===== src/rtl/pwm_multi.sv =====
// rtl/pwm_multi.sv - multi-channel double-buffered PWM generator with shared period counter
module pwm_multi #(
  parameter int W        = 8,
  parameter int NCH      = 4,
  parameter int PRESC    = 1,
  parameter int CENTER   = 0,
  parameter int POLARITY = 1,
  localparam int CHW     = (NCH > 1) ? $clog2(NCH) : 1
) (
  input  logic           clk,
  input  logic           rst_n,
  input  logic           enable,
  input  logic [W-1:0]   period,
  input  logic           duty_wr,
  input  logic [CHW-1:0] duty_ch,
  input  logic [W-1:0]   duty_val,
  output logic [NCH-1:0] pwm_out,
  output logic           period_start,
  output logic [W-1:0]   cnt
);

  localparam int PW = (PRESC > 1) ? $clog2(PRESC) : 1;
  localparam logic [PW-1:0] PRESC_LAST = PW'(PRESC - 1);
  localparam logic [NCH-1:0] IDLE = (POLARITY != 0) ? {NCH{1'b0}} : {NCH{1'b1}};

  logic [PW-1:0]  presc_q;
  logic [W-1:0]   pa_q;
  logic           dir_down_q;
  logic [W-1:0]   shadow_q [NCH];
  logic [W-1:0]   active_q [NCH];

  logic           tick;
  logic           reload;
  logic           ch_ok;
  logic           dir_down_nxt;
  logic [W-1:0]   cnt_nxt;
  logic [NCH-1:0] raw;

  always_comb begin
    tick         = (presc_q == PRESC_LAST);
    cnt_nxt      = cnt;
    dir_down_nxt = dir_down_q;
    if (CENTER != 0) begin
      // Turn around at the top; a period of 0 or 1 collapses straight back to 0.
      if (!dir_down_q) begin
        if (cnt >= pa_q) begin
          cnt_nxt      = (cnt == '0) ? '0 : cnt - W'(1);
          dir_down_nxt = (cnt_nxt != '0);
        end else begin
          cnt_nxt = cnt + W'(1);
        end
      end else begin
        cnt_nxt      = cnt - W'(1);
        dir_down_nxt = (cnt_nxt != '0);
      end
    end else begin
      cnt_nxt = (cnt >= pa_q) ? '0 : cnt + W'(1);
    end
    reload = tick && (cnt_nxt == '0);
    ch_ok  = (int'(duty_ch) < NCH);
    for (int i = 0; i < NCH; i++) begin
      raw[i] = (cnt < active_q[i]);
    end
  end

  always_ff @(posedge clk or negedge rst_n) begin
    if (!rst_n) begin
      presc_q      <= '0;
      cnt          <= '0;
      pa_q         <= '0;
      dir_down_q   <= 1'b0;
      period_start <= 1'b0;
      pwm_out      <= IDLE;
      for (int i = 0; i < NCH; i++) begin
        shadow_q[i] <= '0;
        active_q[i] <= '0;
      end
    end else begin
      if (duty_wr && ch_ok) begin
        shadow_q[duty_ch] <= duty_val;
      end
      if (!enable) begin
        // While idle the active registers track the shadows so new settings apply at once.
        presc_q      <= '0;
        cnt          <= '0;
        dir_down_q   <= 1'b0;
        period_start <= 1'b0;
        pwm_out      <= IDLE;
        pa_q         <= period;
        for (int i = 0; i < NCH; i++) begin
          active_q[i] <= shadow_q[i];
        end
      end else begin
        presc_q      <= tick ? '0 : presc_q + PW'(1);
        pwm_out      <= (POLARITY != 0) ? raw : ~raw;
        period_start <= reload;
        if (tick) begin
          cnt        <= cnt_nxt;
          dir_down_q <= dir_down_nxt;
        end
        if (reload) begin
          pa_q <= period;
          for (int i = 0; i < NCH; i++) begin
            active_q[i] <= shadow_q[i];
          end
        end
      end
    end
  end

endmodule


===== config.mk =====
export PLATFORM = ihp-sg13g2
export DESIGN_NAME = pwm_multi
export DESIGN_NICKNAME = d
export VERILOG_FILES = /design/src/rtl/pwm_multi.sv
export SDC_FILE = /design/constraint.sdc
export NUM_CORES = 1
export LEC_CHECK = 0
export BUFFER_PORTS_ARGS = -buffer_cell sg13g2_buf_2
export CORE_UTILIZATION = 23
export CTS_CLUSTER_DIAMETER = 60
export DETAILED_ROUTE_END_ITERATION = 10
export GPL_TIMING_DRIVEN = 0
export SYNTH_ARGS = -nofsm -noshare
export SYNTH_HDL_FRONTEND = slang
export SYNTH_SLANG_ARGS = --single-unit

===== constraint.sdc =====
create_clock -name clk -period 1.61 [get_ports clk]
set_input_delay 0.0805 -clock clk [delete_from_list [all_inputs] [get_ports clk]]
set_output_delay 0.0805 -clock clk [all_outputs]
set_load 0.01 [all_outputs]

Yosys cells after proc, flatten, opt, wreduce, memory -nomap -nowiden
Cells that the tools add are included.

Register bits: 86. Latch bits: 0. RAM bits: 0. ROM bits: 0. Logic and storage cells: 43. Memories: 0.

$add $sub $neg: 2. $mul: 0. Div/mod/pow operators: 0. $lt $le $gt $ge: 7. Equal/unequal tests: 2. Shifts and indexed selects: 0. Mux-type cells: 14. Bitwise logic cells: 2. Reduce and logical (&&, ||, !) cells: 3.

Operators by type and width (count): $mux W32 (2); $mux W8 (6); $bwmux W32 (1); $lt A8 B8 Y1 (4); $demux W8 S2 (1); $add A8 B1 Y8 const B (1); $ge A8 B8 Y1 (1); $logic_not A8 Y1 (1); $mux W4 (1); $ge A3 B3 Y1 const B (1); $lt A3 B1 Y1 const B (1); $mux W1 (3); $not A2 Y3 (1); $logic_and A1 B1 Y1 (2); $ne A2 B1 Y1 const B (1); $ne A2 B2 Y1 const B (1); $add A1 B1 Y1 const B (1); $not A1 Y1 (1).

Depth between registers and ports, before layout
Gate-level depths: netlist (run 1).

Word-level depth: 6. Mapped depth: 10. Mapped depth without buffers: 6.

Worst setup path after synthesis (run 1)
Ideal clock, no wire load.

Kind: register to register. Start: reg cnt[2]. End: reg pa_q[3]. Library setup time: 0.122 ns. Arrival time: 1.234 ns. Data required time: 1.488 ns. Path slack: 0.255 ns. Cell stages (with the launch flop): 11. Cell sequence: dfrbpq_1 buf_8 xor2_1 a221oi_1 a221oi_1 o21ai_1 buf_4 nor2_2 buf_8 buf_8 mux2_1.

Word-level cells in the longest chain between the ends: 5. Elaborated cells on any way between the ends: 6. Those cells by class: add/sub: 1; order compare: 1; eq/ne: 1; mux: 1; reduce/logical: 2.

RTL lines: start, declared (RTL line 19) `output logic [W-1:0] cnt`; start signal, assigned (RTL line 98) `cnt <= cnt_nxt;`; $add A8 B1 Y8 / $ge A8 B8 Y1 (equally long branches) (RTL line 57) `cnt_nxt = (cnt >= pa_q) ? '0 : cnt + W'(1);`; $mux W8 * (RTL line 57); $logic_not A8 Y1 * (RTL line 59) `reload = tick && (cnt_nxt == '0);`; $logic_and A1 B1 Y1 * (RTL line 59); $ne A2 B1 Y1 (no line) *; end signal, assigned (RTL line 89) `pa_q <= period;`; end signal, assigned (RTL line 102) `pa_q <= period;`; end, declared (RTL line 27) `logic [W-1:0] pa_q;`.

Mark *: on every way between the ends. The rest lies on a longest branch, timed or not. A chain may end at the register's enable or synchronous reset.

Worst setup path in the final report (run 1)
Start: reg cnt[2]. End: reg pa_q[2].

Same word-level chain as after synthesis.

==> tab_implementation.tex, run 1 <==
\begin{tabular}{lr}
\hline
Metric & Value \\
\hline
\multicolumn{2}{l}{\textbf{Run status}} \\
\quad Result of the run & finished with violations \\
\quad Failing checks & max-fanout violations \\
\multicolumn{2}{l}{\textbf{Worst setup path}} \\
\quad Cells along the critical path & buf\_8, xor2\_1, a221oi\_1, a221oi\_1, o21ai\_1, buf\_4, buf\_8, nor2\_2, buf\_8, buf\_16, buf\_16, buf\_16, mux2\_1 \\
\quad Crit path max-delay family & buffers and inverters \\
\quad Critical-path cell with the highest stage delay & sg13g2\_a221oi\_1 \\
\quad Worst Setup Path Type & reg -> reg \\
\quad Number of buffer and inverter instances along the worst setup path & 7 \\
\quad Crit path DAT & 1760 ps \\
\quad Critical path origin & cnt[2] \\
\quad Crit path capture type & flop \\
\quad Critical-path maximum fanout & 8 \\
\quad Highest cell delay on the worst timing path & 210 ps \\
\quad R2r startpoint & cnt[2] \\
\quad Startpoint type of the worst setup path & flop \\
\quad Critical path data required time & 1780 ps \\
\multicolumn{2}{l}{\textbf{Synth}} \\
\quad Sequential share of the synthesized area & 0.595 \\
\quad Share of the synthesized area in the top cell type & 0.595 \\
\quad Total standard cell area after synthesis & 6990 µm² \\
\quad Distinct cells, synth & 25 \\
\quad Synthesized instance count & 317 \\
\quad Synthesized netlist net count & roughly 340 \\
\quad Mean cell area of the mapped netlist & 22.1 µm² \\
\quad Biggest area contributors in the synthesized netlist & sg13g2\_dfrbpq\_1 60\%, sg13g2\_mux2\_1 18\%, sg13g2\_nand2b\_1 2.7\%, sg13g2\_o21ai\_1 2.7\%, sg13g2\_nand2\_1 2.0\% \\
\quad Yosys warns & 1 \\
\quad Cell taking the most area after synthesis & sg13g2\_dfrbpq\_1 \\
\quad Flops \& latches, synth & 85 \\
\multicolumn{2}{l}{\textbf{Timing}} \\
\quad Relative slew slack & 0.657 \\
\quad Final Max Slew Viols & 0 \\
\quad RSZ-0062 raised after global routing & yes \\
\quad Final worst-path cycle share & 0.991 \\
\quad Max-fanout violation count & 1 \\
\quad \# setup viols final & 0 \\
\quad Highest attainable clock frequency & 627 MHz \\
\quad Clock period minus worst slack & approximately 1600 ps \\
\quad Clock Skew & 12.6 ps \\
\quad Final setup slack of the worst path & 15.3 ps \\
\quad Hold Fails Final Rpt & 0 \\
\quad Worst slack on hold paths & approximately 12 ps \\
\quad Actual slew at the worst max-slew pin & 861 ps \\
\multicolumn{2}{l}{\textbf{GRT}} \\
\quad First-pass GRT wire length & 20.6 mm \\
\quad Number of antenna violations at the first check in global routing & 0 \\
\quad Overflow left after global routing & 0 \\
\quad Vias in the first global route & slightly below 3,000 \\
\quad Global routing usage summed across all routing layers & 0.0415 \\
\quad Maximum number of pins on one net before global-route repair & 17 \\
\multicolumn{2}{l}{\textbf{Finish}} \\
\quad Util after Layout & 0.300 \\
\quad Number of cells in the finished layout apart from fillers & 432 \\
\quad Fraction of final layout cells sized beyond drive strength 1 & 0.176 \\
\quad Antenna diodes & 0 \\
\quad Post-layout nets & 445 \\
\quad Commonest cells after routing, fill and taps aside & 81 x sg13g2\_dfrbpq\_1, 71 x sg13g2\_mux2\_1, 37 x sg13g2\_buf\_2 \\
\quad Most common cell after layout, fill and taps aside & sg13g2\_dfrbpq\_1 \\
\quad Area Growth Syn to Fin & 27.0\% \\
\multicolumn{2}{l}{\textbf{Pwr}} \\
\quad PwrDens & around 700 nW/µm² \\
\quad Leakage dissipation & 1360 nW \\
\quad Total Power Consumption & between 6 and 7 mW \\
\quad IR drop worst, VDD & approximately 9500 µV \\
\multicolumn{2}{l}{\textbf{Drt}} \\
\quad Via density & 6.39 \\
\quad DR vias & $\sim$2,800 \\
\quad Metal2 routed wirelength after detailed routing & 6.66 mm \\
\quad Total Metal3 wirelength after detailed routing & 6.15 mm \\
\quad Wire length per cell & 30.8 µm \\
\quad Total wirelength of the detailed-routed design & around 13 mm \\
\quad Antenna-violating nets left & 0 \\
\quad Number of DRC violations after detailed routing & 0 \\
\quad Iteration-0 DRC Markers & 94 \\
\quad Metal4 routed wirelength & slightly below 500 µm \\
\quad First-pass iteration count of the detailed router & 4 \\
\multicolumn{2}{l}{\textbf{CTS}} \\
\quad Clock sink total & 85 \\
\quad Max H-tree Level & 4 \\
\quad Number of buffers between clock root and the deepest sink & 2 \\
\quad Clock network latency to the later pin of the worst-skew pair & 300 ps \\
\quad Clock root buffer & sg13g2\_buf\_8 \\
\quad TritonCTS buffer count & 17 \\
\quad TritonCTS clock tree & done \\
\quad Clock-pin slew reported for the worst setup and hold paths after clock tree synthesis & roughly 30 ps \\
\multicolumn{2}{l}{\textbf{Worst hold path}} \\
\quad Hold Path Class & in -> reg \\
\quad Startpoint of the worst hold path & duty\_val[2] \\
\multicolumn{2}{l}{\textbf{Floorplanning}} \\
\quad Height of the die & 209 µm \\
\quad Floorplan die width & 209 µm \\
\quad Floorplan Core Area & 29,600 µm² \\
\quad Die area & 43,800 µm² \\
\quad Num tapcells & 0 \\
\quad Effective utilization at floorplan & 0.237 \\
\quad Number of primary I/O pins & 35 \\
\quad Site row count & 45 \\
\multicolumn{2}{l}{\textbf{Placed design}} \\
\quad DP Cell Count & between 300 and 400 \\
\quad Estimated wirelength of the detail-placed design & $\sim$10 mm \\
\quad \# port buffers & 34 \\
\quad Setup slack after placement & -659 ps \\
\quad Placer congestion estimate & 0.473 \\
\multicolumn{2}{l}{\textbf{Run}} \\
\quad Max-Cap Viols & 0 \\
\hline
\end{tabular}
## state kept, by name (all words and copies together), names as in the netlist
signal        cells
pwm_out           4
cnt               8
shadow_q         32
pa_q              8
period_start      1
active_q         32
## report_power, final
group	total [mW]	internal, mW	switching [mW]
clock	2.19	1.51	0.680
combinational	0.586	0.371	0.215
sequential	3.48	3.30	0.179
total	6.25	5.18	1.07
## timing repair
item,4_1_cts,5_1_grt
setup endpoints to repair,37,28
resized for setup,28,9
setup buffers,6,10
hold buffers,15,0
endpoints found under the hold margin,29,0
pin swaps,4,2
## per-layer routing
layer / vias up / global-route usage / share of wire
Metal4: 4 / 0.00270 / 0.037
Metal2: 1273 / 0.0985 / 0.50
Metal1: 1424 / - / -
Metal5: - / 0 / 0.00030
Metal3: 58 / 0.0682 / 0.46
## area by class of cell
class,count,area [µm²]
flip-flops and latches,85,4170
repair buffers,89,1070
multi-input cells,207,2610
fillers,1906,20700
inverters,15,92.5
clock inverters,11,59.9
plain buffers,8,136
clock buffers,17,749
## worst register-to-register path, stage delays in order (launching register included)
cell and delay, ps:
sg13g2_dfrbpq_2 190, sg13g2_buf_8 70, sg13g2_xor2_1 100, sg13g2_a221oi_1 50
sg13g2_a221oi_1 210, sg13g2_o21ai_1 110, sg13g2_buf_4 90, sg13g2_buf_8 70
sg13g2_nor2_2 100, sg13g2_buf_8 110, sg13g2_buf_16 70, sg13g2_buf_16 70
sg13g2_buf_16 70, sg13g2_mux2_1 150
## stage by stage
step                      cell area (µm²)  setup TNS (ps)
after detailed placement             7480          -12560
after global placement               7300               0
final                                8880               0
after CTS                            8760               0
after global routing                 8880           -1210
after floorplan                      6990               0
## kinds of logic after synthesis
logic type,Yosys count,share of synthesized area
DFF,85,0.595
and+or+nand+nor,82,0.105
muxes,71,0.184
AOI/OAI and AO/OA,47,0.0679
buffers and inverters,25,0.0327
xor gates and xnor gates,7,0.0145
## final timing paths
path	end	slack (ps)	cells past startpoint
hold / removal	shadow_q[18]	10	2
min in group asynchronous	shadow_q[3]	270	3
setup / recovery	pa_q[2]	20	13
setup reg to reg	pa_q[2]	20	13
max in group asynchronous	shadow_q[4]	590	6
hold reg to reg	active_q[10]	310	1
## cell usage after synthesis (all sizes together)
library cell,instances
a21oi,11
a221oi,6
a22oi,9
and2,1
and4,4
buf,10
dfrbpq,85
inv,15
mux2,71
nand2,19
nand2b,21
nand3,11
nand3b,4
nand4,1
nor2,8
nor2b,2
nor3,9
o21ai,21
or2,2
xnor2,6
xor2,1
Power figures use the tool's default switching activity.
==> run 2, diff against run 1 <==
CELL_PAD_IN_SITES_DETAIL_PLACEMENT = 1   (was not set)
CELL_PAD_IN_SITES_GLOBAL_PLACEMENT = 2   (was not set)
CORE_UTILIZATION = 30   (was 23)
PLACE_DENSITY_LB_ADDON = 0.1   (was not set)
==> run 2 against run 1 <==
The flow still finishes with violations (max-fanout violations). Design area shrank 0.69%. Clock power is essentially flat. Sequential power is essentially flat.
==> tab_implementation.tex, run 2 (synthesis results as in run 1) <==
\begin{tabular}{lr}
\hline
Metric & Value \\
\hline
\multicolumn{2}{l}{\textbf{Pwr}} \\
\quad Clk pwr share & 0.352 (+0.002) \\
\quad PwrDens & 709 nW/µm² (+0.65\%) \\
\quad Net switching fraction of the power & 0.172 (+0.000719) \\
\quad Net switching power & 1.08 mW (+0.37\%) \\
\quad Total internal power & 5.17 mW (-0.13\%) \\
\quad Combinational group share of total power & 0.093 (about the same) \\
\quad Sequential fraction of design power & 0.556 (about the same) \\
\quad Leakage dissipation & 926 nW (-32\%) \\
\quad IR drop worst, VDD & 17,700 µV (+86\%) \\
\multicolumn{2}{l}{\textbf{Finish}} \\
\quad Area Growth Syn to Fin & 26.1\% \\
\quad Most common cell after layout, fill and taps aside & sg13g2\_dfrbpq\_1 \\
\quad Fin area & 8820 µm² (-0.69\%) \\
\quad Antenna diodes & 0 (unchanged) \\
\quad Fraction of final layout cells sized beyond drive strength 1 & 0.169 (-0.00655) \\
\quad Filler Cells Inserted & 1,495 (-22\%) \\
\quad Number of cells in the finished layout apart from fillers & 431 (-0.23\%) \\
\quad Post-layout nets & 444 (-0.22\%) \\
\quad Commonest cells after routing, fill and taps aside & 80 x sg13g2\_dfrbpq\_1, 71 x sg13g2\_mux2\_1, 37 x sg13g2\_buf\_1 \\
\quad Biggest registers after layout & active\_q: 32 flops, shadow\_q: 32 flops \\
\multicolumn{2}{l}{\textbf{Drt}} \\
\quad Total wirelength of the detailed-routed design & 14.6 mm (+9.4\%) \\
\quad Antenna-violating nets left & 0 (unchanged) \\
\quad First-pass iteration count of the detailed router & 4 (unchanged) \\
\quad Number of DRC violations after detailed routing & 0 (unchanged) \\
\quad Wire length per cell & 33.8 µm (+9.6\%) \\
\quad Via density & 6.15 (-3.7\%) \\
\quad Iteration-0 DRC Markers & 99 (+5.3\%) \\
\quad DR vias & 2,650 (-4.0\%) \\
\multicolumn{2}{l}{\textbf{Worst setup path}} \\
\quad Critical-path maximum fanout & 8 (unchanged) \\
\quad Critical-path cell with the highest stage delay & sg13g2\_a221oi\_1 \\
\quad Startpoint type of the worst setup path & flop \\
\quad Cells along the critical path & nor2b\_2, a221oi\_1, a221oi\_1, o21ai\_1, buf\_4, nor2\_2, buf\_8, buf\_16, buf\_16, mux2\_1 \\
\quad Crit path capture type & flop \\
\quad Highest cell delay on the worst timing path & 240 ps (+30 ps) \\
\quad Critical path origin & pa\_q[0] \\
\quad Critical path data required time & 1780 ps (about the same) \\
\quad R2r startpoint & pa\_q[0] \\
\quad Crit path DAT & 1650 ps (-110 ps) \\
\quad Worst Setup Path Type & reg -> reg \\
\multicolumn{2}{l}{\textbf{Timing}} \\
\quad Max-fanout violation count & 1 (unchanged) \\
\quad Hold Fails Final Rpt & 0 (unchanged) \\
\quad Clock Skew & 11.1 ps (-1.55 ps) \\
\quad Relative slew slack & 0.599 (-0.0581) \\
\quad Highest attainable clock frequency & 678 MHz (+8.2\%) \\
\quad Worst slack on hold paths & 16.6 ps (+4.35 ps) \\
\quad Clock period minus worst slack & 1470 ps (-121 ps) \\
\quad Final worst-path cycle share & 0.916 (-0.0750) \\
\quad \# setup viols final & 0 (unchanged) \\
\quad Actual slew at the worst max-slew pin & 1010 ps (+146 ps) \\
\quad RSZ-0062 raised after global routing & no \\
\quad Final Max Slew Viols & 0 (unchanged) \\
\multicolumn{2}{l}{\textbf{GRT}} \\
\quad Overflow left after global routing & 0 (unchanged) \\
\quad First-pass GRT wire length & 22.1 mm (+7.3\%) \\
\quad Vias in the first global route & 2,957 (+2.3\%) \\
\quad Maximum number of pins on one net before global-route repair & 17 (unchanged) \\
\quad Number of antenna violations at the first check in global routing & 0 (unchanged) \\
\quad Global routing usage summed across all routing layers & 0.0577 (+0.0162) \\
\multicolumn{2}{l}{\textbf{CTS}} \\
\quad TritonCTS clock tree & done \\
\quad Max H-tree Level & 4 (unchanged) \\
\quad TritonCTS buffer count & 17 (unchanged) \\
\quad Clock-pin slew reported for the worst setup and hold paths after clock tree synthesis & 30 ps (about the same) \\
\quad Clock root buffer & sg13g2\_buf\_8 \\
\quad Clock network latency to the later pin of the worst-skew pair & 300 ps (about the same) \\
\quad Clock sink total & 85 (unchanged) \\
\quad Number of buffers between clock root and the deepest sink & 2 (unchanged) \\
\multicolumn{2}{l}{\textbf{Floorplanning}} \\
\quad Effective utilization at floorplan & 0.304 (+0.0674) \\
\quad Floorplan Core Area & 23,000 µm² (-22\%) \\
\quad Floorplan die width & 188 µm (-10\%) \\
\quad Number of primary I/O pins & 35 (unchanged) \\
\quad Num tapcells & 0 (unchanged) \\
\quad Site row count & 40 (-11\%) \\
\quad Die area & 35,200 µm² (-20\%) \\
\quad Height of the die & 188 µm (-10\%) \\
\multicolumn{2}{l}{\textbf{Worst hold path}} \\
\quad Hold Path Class & in -> reg \\
\quad Startpoint of the worst hold path & duty\_val[1] \\
\multicolumn{2}{l}{\textbf{Run}} \\
\quad Max-Cap Viols & 0 (unchanged) \\
\multicolumn{2}{l}{\textbf{Placed design}} \\
\quad DP Cell Count & 377 (+0.53\%) \\
\quad Estimated wirelength of the detail-placed design & 10.8 mm (+6.9\%) \\
\quad \# port buffers & 34 (unchanged) \\
\quad Placer congestion estimate & 0.482 (+1.8\%) \\
\quad Total placed instance area & 7490 µm² (+0.19\%) \\
\multicolumn{2}{l}{\textbf{Run status}} \\
\quad Failing checks & max-fanout violations \\
\quad Result of the run & finished with violations \\
\hline
\end{tabular}
-- run 2: changes by cell type in the layout (fill, tap and decap cells not counted), sizes merged --
cell	previous run	this run
dlygate4sd3	15	14
-- run 2: per-stage QoR --
stage	setup slack [ps]	util	power [mW]	setup TNS, ps
2_1_floorplan	255	-	3.81	0
3_3_place_gp	-62.4	0.317	4.00	-899
3_5_place_dp	-877	0.326	4.03	-18970
4_1_cts	0.662	0.382	6.31	0
5_1_grt	8.42	0.383	6.48	0
6_report	136	0.383	6.25	0
-- run 2: timing repair --
item,CTS,global route
gates resized for setup,25,9
setup endpoints to repair,39,38
hold buffers,14,0
endpoints found under the hold margin,30,0
pin swaps,3,5
setup buffers,11,4
-- run 2: path summary, 6_finish.rpt --
check	cells after the start	endpoint	slack [ps]
min reg2reg	1	active_q[6]	310
min	2	shadow_q[17]	20
max	10	pa_q[2]	140
min in group asynchronous	2	pa_q[2]	150
max in group asynchronous	4	cnt[7]	850
max reg2reg	10	pa_q[2]	140
-- run 2: area by class of cell --
cell class | count | area (µm²) | share of cell area
buffer | 9 | 181 | 0.0206
clock buffer | 17 | 749 | 0.0850
clock inverter | 11 | 59.9 | 0.00679
inverter | 15 | 96.2 | 0.0109
multi-input combinational | 207 | 2610 | 0.295
sequential | 85 | 4170 | 0.473
timing repair buffer | 87 | 954 | 0.108
-- run 2: power by group through the flow --
stage,combinational [mW],clock [mW],sequential [mW]
2_1_floorplan,0.379,0,3.43
3_3_place_gp,0.497,0,3.51
3_5_place_dp,0.527,0,3.50
4_1_cts,0.583,2.24,3.48
5_1_grt,0.634,2.33,3.52
6_report,0.580,2.20,3.47
-- run 2: per-layer routing --
| layer | part of all wire | routed length [µm] | vias to the layer above | GRT usage |
|---|---|---|---|---|
| Metal5 | 0 | 0 | - | 0 |
| Metal4 | 0.0098 | 143 | 0 | 0 |
| Metal3 | 0.47 | 6860 | 20 | 0.0989 |
| Metal2 | 0.52 | 7550 | 1211 | 0.136 |
| Metal1 | - | - | 1419 | - |
-- run 2: critical path, delay by kind of cell, from the launching register on --
kind	cells	cell delay, ps
AND/OR/NAND/NOR	2	210
buffers and inverters	4	350
AO/OA/AOI/OAI	3	440
multiplexers	1	160
flip-flops	1	180
==> run 3, diff against run 2 <==
ABC_AREA = 1   (was not set)
BUFFER_PORTS_ARGS = -buffer_cell sg13g2_buf_1   (was -buffer_cell sg13g2_buf_2)
==> run 3 against run 2 <==
The flow still finishes with violations (max-fanout violations). Non-clock buffer count up 12. Synthesized area rose by 2.0%. Worst setup slack better by 17 ps. Fmax rose by 1.2%. Core utilization is 0.92 points lower. Worst hold slack improved by 5.1 ps. Power is 3.3% lower. Sequential power down 3%. Global-route usage up 0.96 points.
==> tab_implementation.tex, run 3 <==
\begin{tabular}{lr}
\hline
Metric & Value \\
\hline
\multicolumn{2}{l}{\textbf{GRT}} \\
\quad Overflow left after global routing & 0 (unchanged) \\
\quad Global routing usage summed across all routing layers & 0.0673 (+0.00965) \\
\quad Maximum number of pins on one net before global-route repair & 17 (unchanged) \\
\quad Vias in the first global route & 3,777 (+28\%) \\
\quad First-pass GRT wire length & 26.2 mm (+18\%) \\
\quad Number of antenna violations at the first check in global routing & 0 (unchanged) \\
\multicolumn{2}{l}{\textbf{Synth}} \\
\quad Yosys warns & 1 (unchanged) \\
\quad Synthesized netlist net count & 465 (+37\%) \\
\quad Dominant synthesized flop cell & sg13g2\_dfrbpq\_1 \\
\quad Share of the synthesized area in the top cell type & 0.584 (-0.0115) \\
\quad Most numerous cell types in the synthesized netlist & 133 x sg13g2\_nand2\_1, 85 x sg13g2\_dfrbpq\_1, 49 x sg13g2\_o21ai\_1, 40 x sg13g2\_inv\_1, 40 x sg13g2\_nand4\_1 \\
\quad Cell taking the most area after synthesis & sg13g2\_dfrbpq\_1 \\
\quad Biggest area contributors in the synthesized netlist & sg13g2\_dfrbpq\_1 58\%, sg13g2\_nand2\_1 14\%, sg13g2\_o21ai\_1 6.2\%, sg13g2\_nand4\_1 6.1\%, sg13g2\_a22oi\_1 3.5\% \\
\quad Total standard cell area after synthesis & 7130 µm² (+2.0\%) \\
\quad Distinct cells, synth & 20 (-20\%) \\
\quad Mean cell area of the mapped netlist & 16.1 µm² (-27\%) \\
\quad Flops \& latches, synth & 85 (unchanged) \\
\quad Synthesized instance count & 443 (+40\%) \\
\quad Sequential share of the synthesized area & 0.584 (-0.0115) \\
\quad Most used standard cell by instance count after synthesis & sg13g2\_nand2\_1 \\
\multicolumn{2}{l}{\textbf{Finish}} \\
\quad Biggest registers after layout & active\_q: 32 flops, shadow\_q: 32 flops \\
\quad Fin area & 8690 µm² (-1.5\%) \\
\quad Number of cells in the finished layout apart from fillers & 552 (+28\%) \\
\quad Post-layout nets & 565 (+27\%) \\
\quad Most common cell after layout, fill and taps aside & sg13g2\_nand2\_1 \\
\quad Commonest cells after routing, fill and taps aside & 131 x sg13g2\_nand2\_1, 85 x sg13g2\_buf\_1, 83 x sg13g2\_dfrbpq\_1 \\
\quad Area Growth Syn to Fin & 21.8\% \\
\quad Util after Layout & 0.374 (-0.00922) \\
\quad Fraction of final layout cells sized beyond drive strength 1 & 0.0725 (-0.0969) \\
\quad Antenna diodes & 0 (unchanged) \\
\multicolumn{2}{l}{\textbf{Worst setup path}} \\
\quad Crit path capture type & flop \\
\quad Length in cells of the worst reg-to-reg path & 14 (+4) \\
\quad Startpoint type of the worst setup path & flop \\
\quad Capturing point of the worst reg2reg path & active\_q[18] \\
\quad Critical-path maximum fanout & 8 (unchanged) \\
\quad Setup slack of the worst register-to-register path & 150 ps (+20 ps) \\
\quad Critical path origin & cnt[3] \\
\quad Worst Setup Path Type & reg -> reg \\
\quad Critical path data required time & 1790 ps (about the same) \\
\quad Crit path DAT & 1640 ps (about the same) \\
\quad R2r startpoint & cnt[3] \\
\multicolumn{2}{l}{\textbf{Drt}} \\
\quad Metal4 routed wirelength & 142 µm (-0.70\%) \\
\quad Total Metal3 wirelength after detailed routing & 8.05 mm (+17\%) \\
\quad DR vias & 3,378 (+27\%) \\
\quad Antenna-violating nets left & 0 (unchanged) \\
\quad Wire length per cell & 31.2 µm (-7.7\%) \\
\quad Via density & 6.12 (-0.47\%) \\
\quad Top Metal Used & Metal4 \\
\quad Number of DRC violations after detailed routing & 0 (unchanged) \\
\quad Total wirelength of the detailed-routed design & 17.2 mm (+18\%) \\
\quad Metal2 routed wirelength after detailed routing & 9.01 mm (+19\%) \\
\quad Iteration-0 DRC Markers & 132 (+33\%) \\
\quad First-pass iteration count of the detailed router & 4 (unchanged) \\
\multicolumn{2}{l}{\textbf{Floorplanning}} \\
\quad Number of primary I/O pins & 35 (unchanged) \\
\quad Floorplan Core Area & 23,200 µm² (+0.95\%) \\
\quad Floorplan die width & 189 µm (+0.80\%) \\
\quad Height of the die & 189 µm (+0.80\%) \\
\quad Num tapcells & 0 (unchanged) \\
\quad Site row count & 40 (unchanged) \\
\quad Effective utilization at floorplan & 0.307 (+0.00309) \\
\quad Die area & 35,800 µm² (+1.6\%) \\
\multicolumn{2}{l}{\textbf{Pwr}} \\
\quad Net switching fraction of the power & 0.181 (+0.00845) \\
\quad Combinational group share of total power & 0.079 (-0.014) \\
\quad PwrDens & 696 nW/µm² (-1.8\%) \\
\quad Total Power Consumption & 6.05 mW (-3.3\%) \\
\quad Net switching power & 1.09 mW (+1.5\%) \\
\quad Leakage dissipation & 914 nW (-1.3\%) \\
\quad Clk pwr share & 0.363 (+0.011) \\
\quad Total internal power & 4.95 mW (-4.3\%) \\
\quad Sequential fraction of design power & 0.558 (+0.002) \\
\quad IR drop worst, VDD & 4950 µV (-72\%) \\
\multicolumn{2}{l}{\textbf{Run status}} \\
\quad Failing checks & max-fanout violations \\
\quad Result of the run & finished with violations \\
\multicolumn{2}{l}{\textbf{Timing}} \\
\quad Highest attainable clock frequency & 686 MHz (+1.2\%) \\
\quad Hold Fails Final Rpt & 0 (unchanged) \\
\quad Clock period minus worst slack & 1460 ps (-16.8 ps) \\
\quad Final worst-path cycle share & 0.905 (-0.0104) \\
\quad Clock Skew & 14.1 ps (+3.04 ps) \\
\quad Max-fanout violation count & 1 (unchanged) \\
\quad Relative slew slack & 0.892 (+0.294) \\
\quad Actual slew at the worst max-slew pin & 270 ps (-736 ps) \\
\quad \# setup viols final & 0 (unchanged) \\
\quad Worst slack on hold paths & 21.6 ps (+5.07 ps) \\
\quad Final Max Slew Viols & 0 (unchanged) \\
\quad RSZ-0062 raised after global routing & no \\
\multicolumn{2}{l}{\textbf{Worst hold path}} \\
\quad Startpoint of the worst hold path & enable \\
\quad Instance count along the most critical hold path & 3 (+1) \\
\quad Hold Path Class & in -> reg \\
\quad Worst Hold Path EP & pa\_q[7] \\
\multicolumn{2}{l}{\textbf{Placed design}} \\
\quad Total placed instance area & 7650 µm² (+2.2\%) \\
\quad Estimated wirelength of the detail-placed design & 13.2 mm (+23\%) \\
\quad Placer congestion estimate & 0.462 (-4.1\%) \\
\quad \# port buffers & 33 (-2.9\%) \\
\quad DP Cell Count & 515 (+37\%) \\
\multicolumn{2}{l}{\textbf{CTS}} \\
\quad TritonCTS clock tree & done \\
\quad Number of buffers between clock root and the deepest sink & 2 (unchanged) \\
\quad Clock sink total & 85 (unchanged) \\
\quad Clock network latency to the later pin of the worst-skew pair & 300 ps (about the same) \\
\quad Clock root buffer & sg13g2\_buf\_8 \\
\quad TritonCTS buffer count & 17 (unchanged) \\
\quad Max H-tree Level & 4 (unchanged) \\
\quad Clock-pin slew reported for the worst setup and hold paths after clock tree synthesis & 30 ps (about the same) \\
\multicolumn{2}{l}{\textbf{Run}} \\
\quad Max-Cap Viols & 0 (unchanged) \\
\hline
\end{tabular}
-- run 3: cell types whose count changed in the layout (fill, tap and decap cells not counted), moves of 15 or more --
cell,delta
sg13g2_nand4_1,+39
sg13g2_nand2b_1,-15
sg13g2_nand2_1,+112
sg13g2_buf_2,-30
sg13g2_buf_1,+48
sg13g2_inv_1,+27
sg13g2_mux2_1,-71
sg13g2_o21ai_1,+28
-- run 3: cell type report --
class	count	area (µm²)
plain buffers	26	241
clock buffers	17	749
clock inverters	11	59.9
fillers	1637	14500
inverters	40	225
multi-input cells	291	2510
flip-flops and latches	85	4170
repair buffers	82	737
-- run 3: logic make-up after synthesis --
family / after synthesis / share of synthesized area
flip-flops: 85 / 0.584
buffers and inverters: 67 / 0.0654
XOR/XNOR: 2 / 0.00407
AND/OR/NAND/NOR: 210 / 0.239
AO/OA/AOI/OAI: 79 / 0.107
-- run 3: power by group through the flow --
stage / clock [mW] / sequential, mW / combinational (mW)
global route: 2.32 / 3.40 / 0.553
finish: 2.19 / 3.37 / 0.478
detailed placement: 0 / 3.40 / 0.460
global placement: 0 / 3.42 / 0.427
floorplan: 0 / 3.35 / 0.299
CTS: 2.25 / 3.38 / 0.482
-- run 3: worst max path at each step --
stage,to,slack [ps],cells past startpoint
6_report,active_q[18],150,14
2_1_floorplan,active_q[29],420,13
3_5_place_dp,active_q[29],-490,15
4_1_cts,active_q[29],20,17
5_1_grt,active_q[29],4,16
3_3_place_gp,period_start,-880,1
-- run 3: worst max-delay path, cell delays in order (launching register included) --
cell	delay, ps
sg13g2_dfrbpq_1	180
sg13g2_buf_4	80
sg13g2_buf_8	90
sg13g2_nor2_2	70
sg13g2_nor2_1	40
sg13g2_nor2_1	60
sg13g2_nand2_1	60
sg13g2_nand2_1	40
sg13g2_nand2_1	60
sg13g2_nand2_2	40
sg13g2_buf_1	130
sg13g2_buf_1	130
sg13g2_buf_1	160
sg13g2_nand4_1	140
sg13g2_nand2_1	60
-- run 3: layer usage --
metal,up-vias,GRT usage
Metal5,-,0
Metal4,0,0
Metal3,24,0.113
Metal2,1592,0.162
Metal1,1762,-
-- run 3: repair_timing --
item                                    CTS  global route
pin swaps                                 0             2
hold buffers                              8             0
endpoints found under the hold margin     8             0
endpoints found under the setup margin   43            37
setup buffers                             1             1
resized for setup                        11            13
-- run 3: metrics by stage --
step	worst slack, ps	TNS, ps
6_report	153	0
5_1_grt	3.84	0
4_1_cts	24.7	0
3_5_place_dp	-489	-9430
3_3_place_gp	-876	-72040
2_1_floorplan	421	0
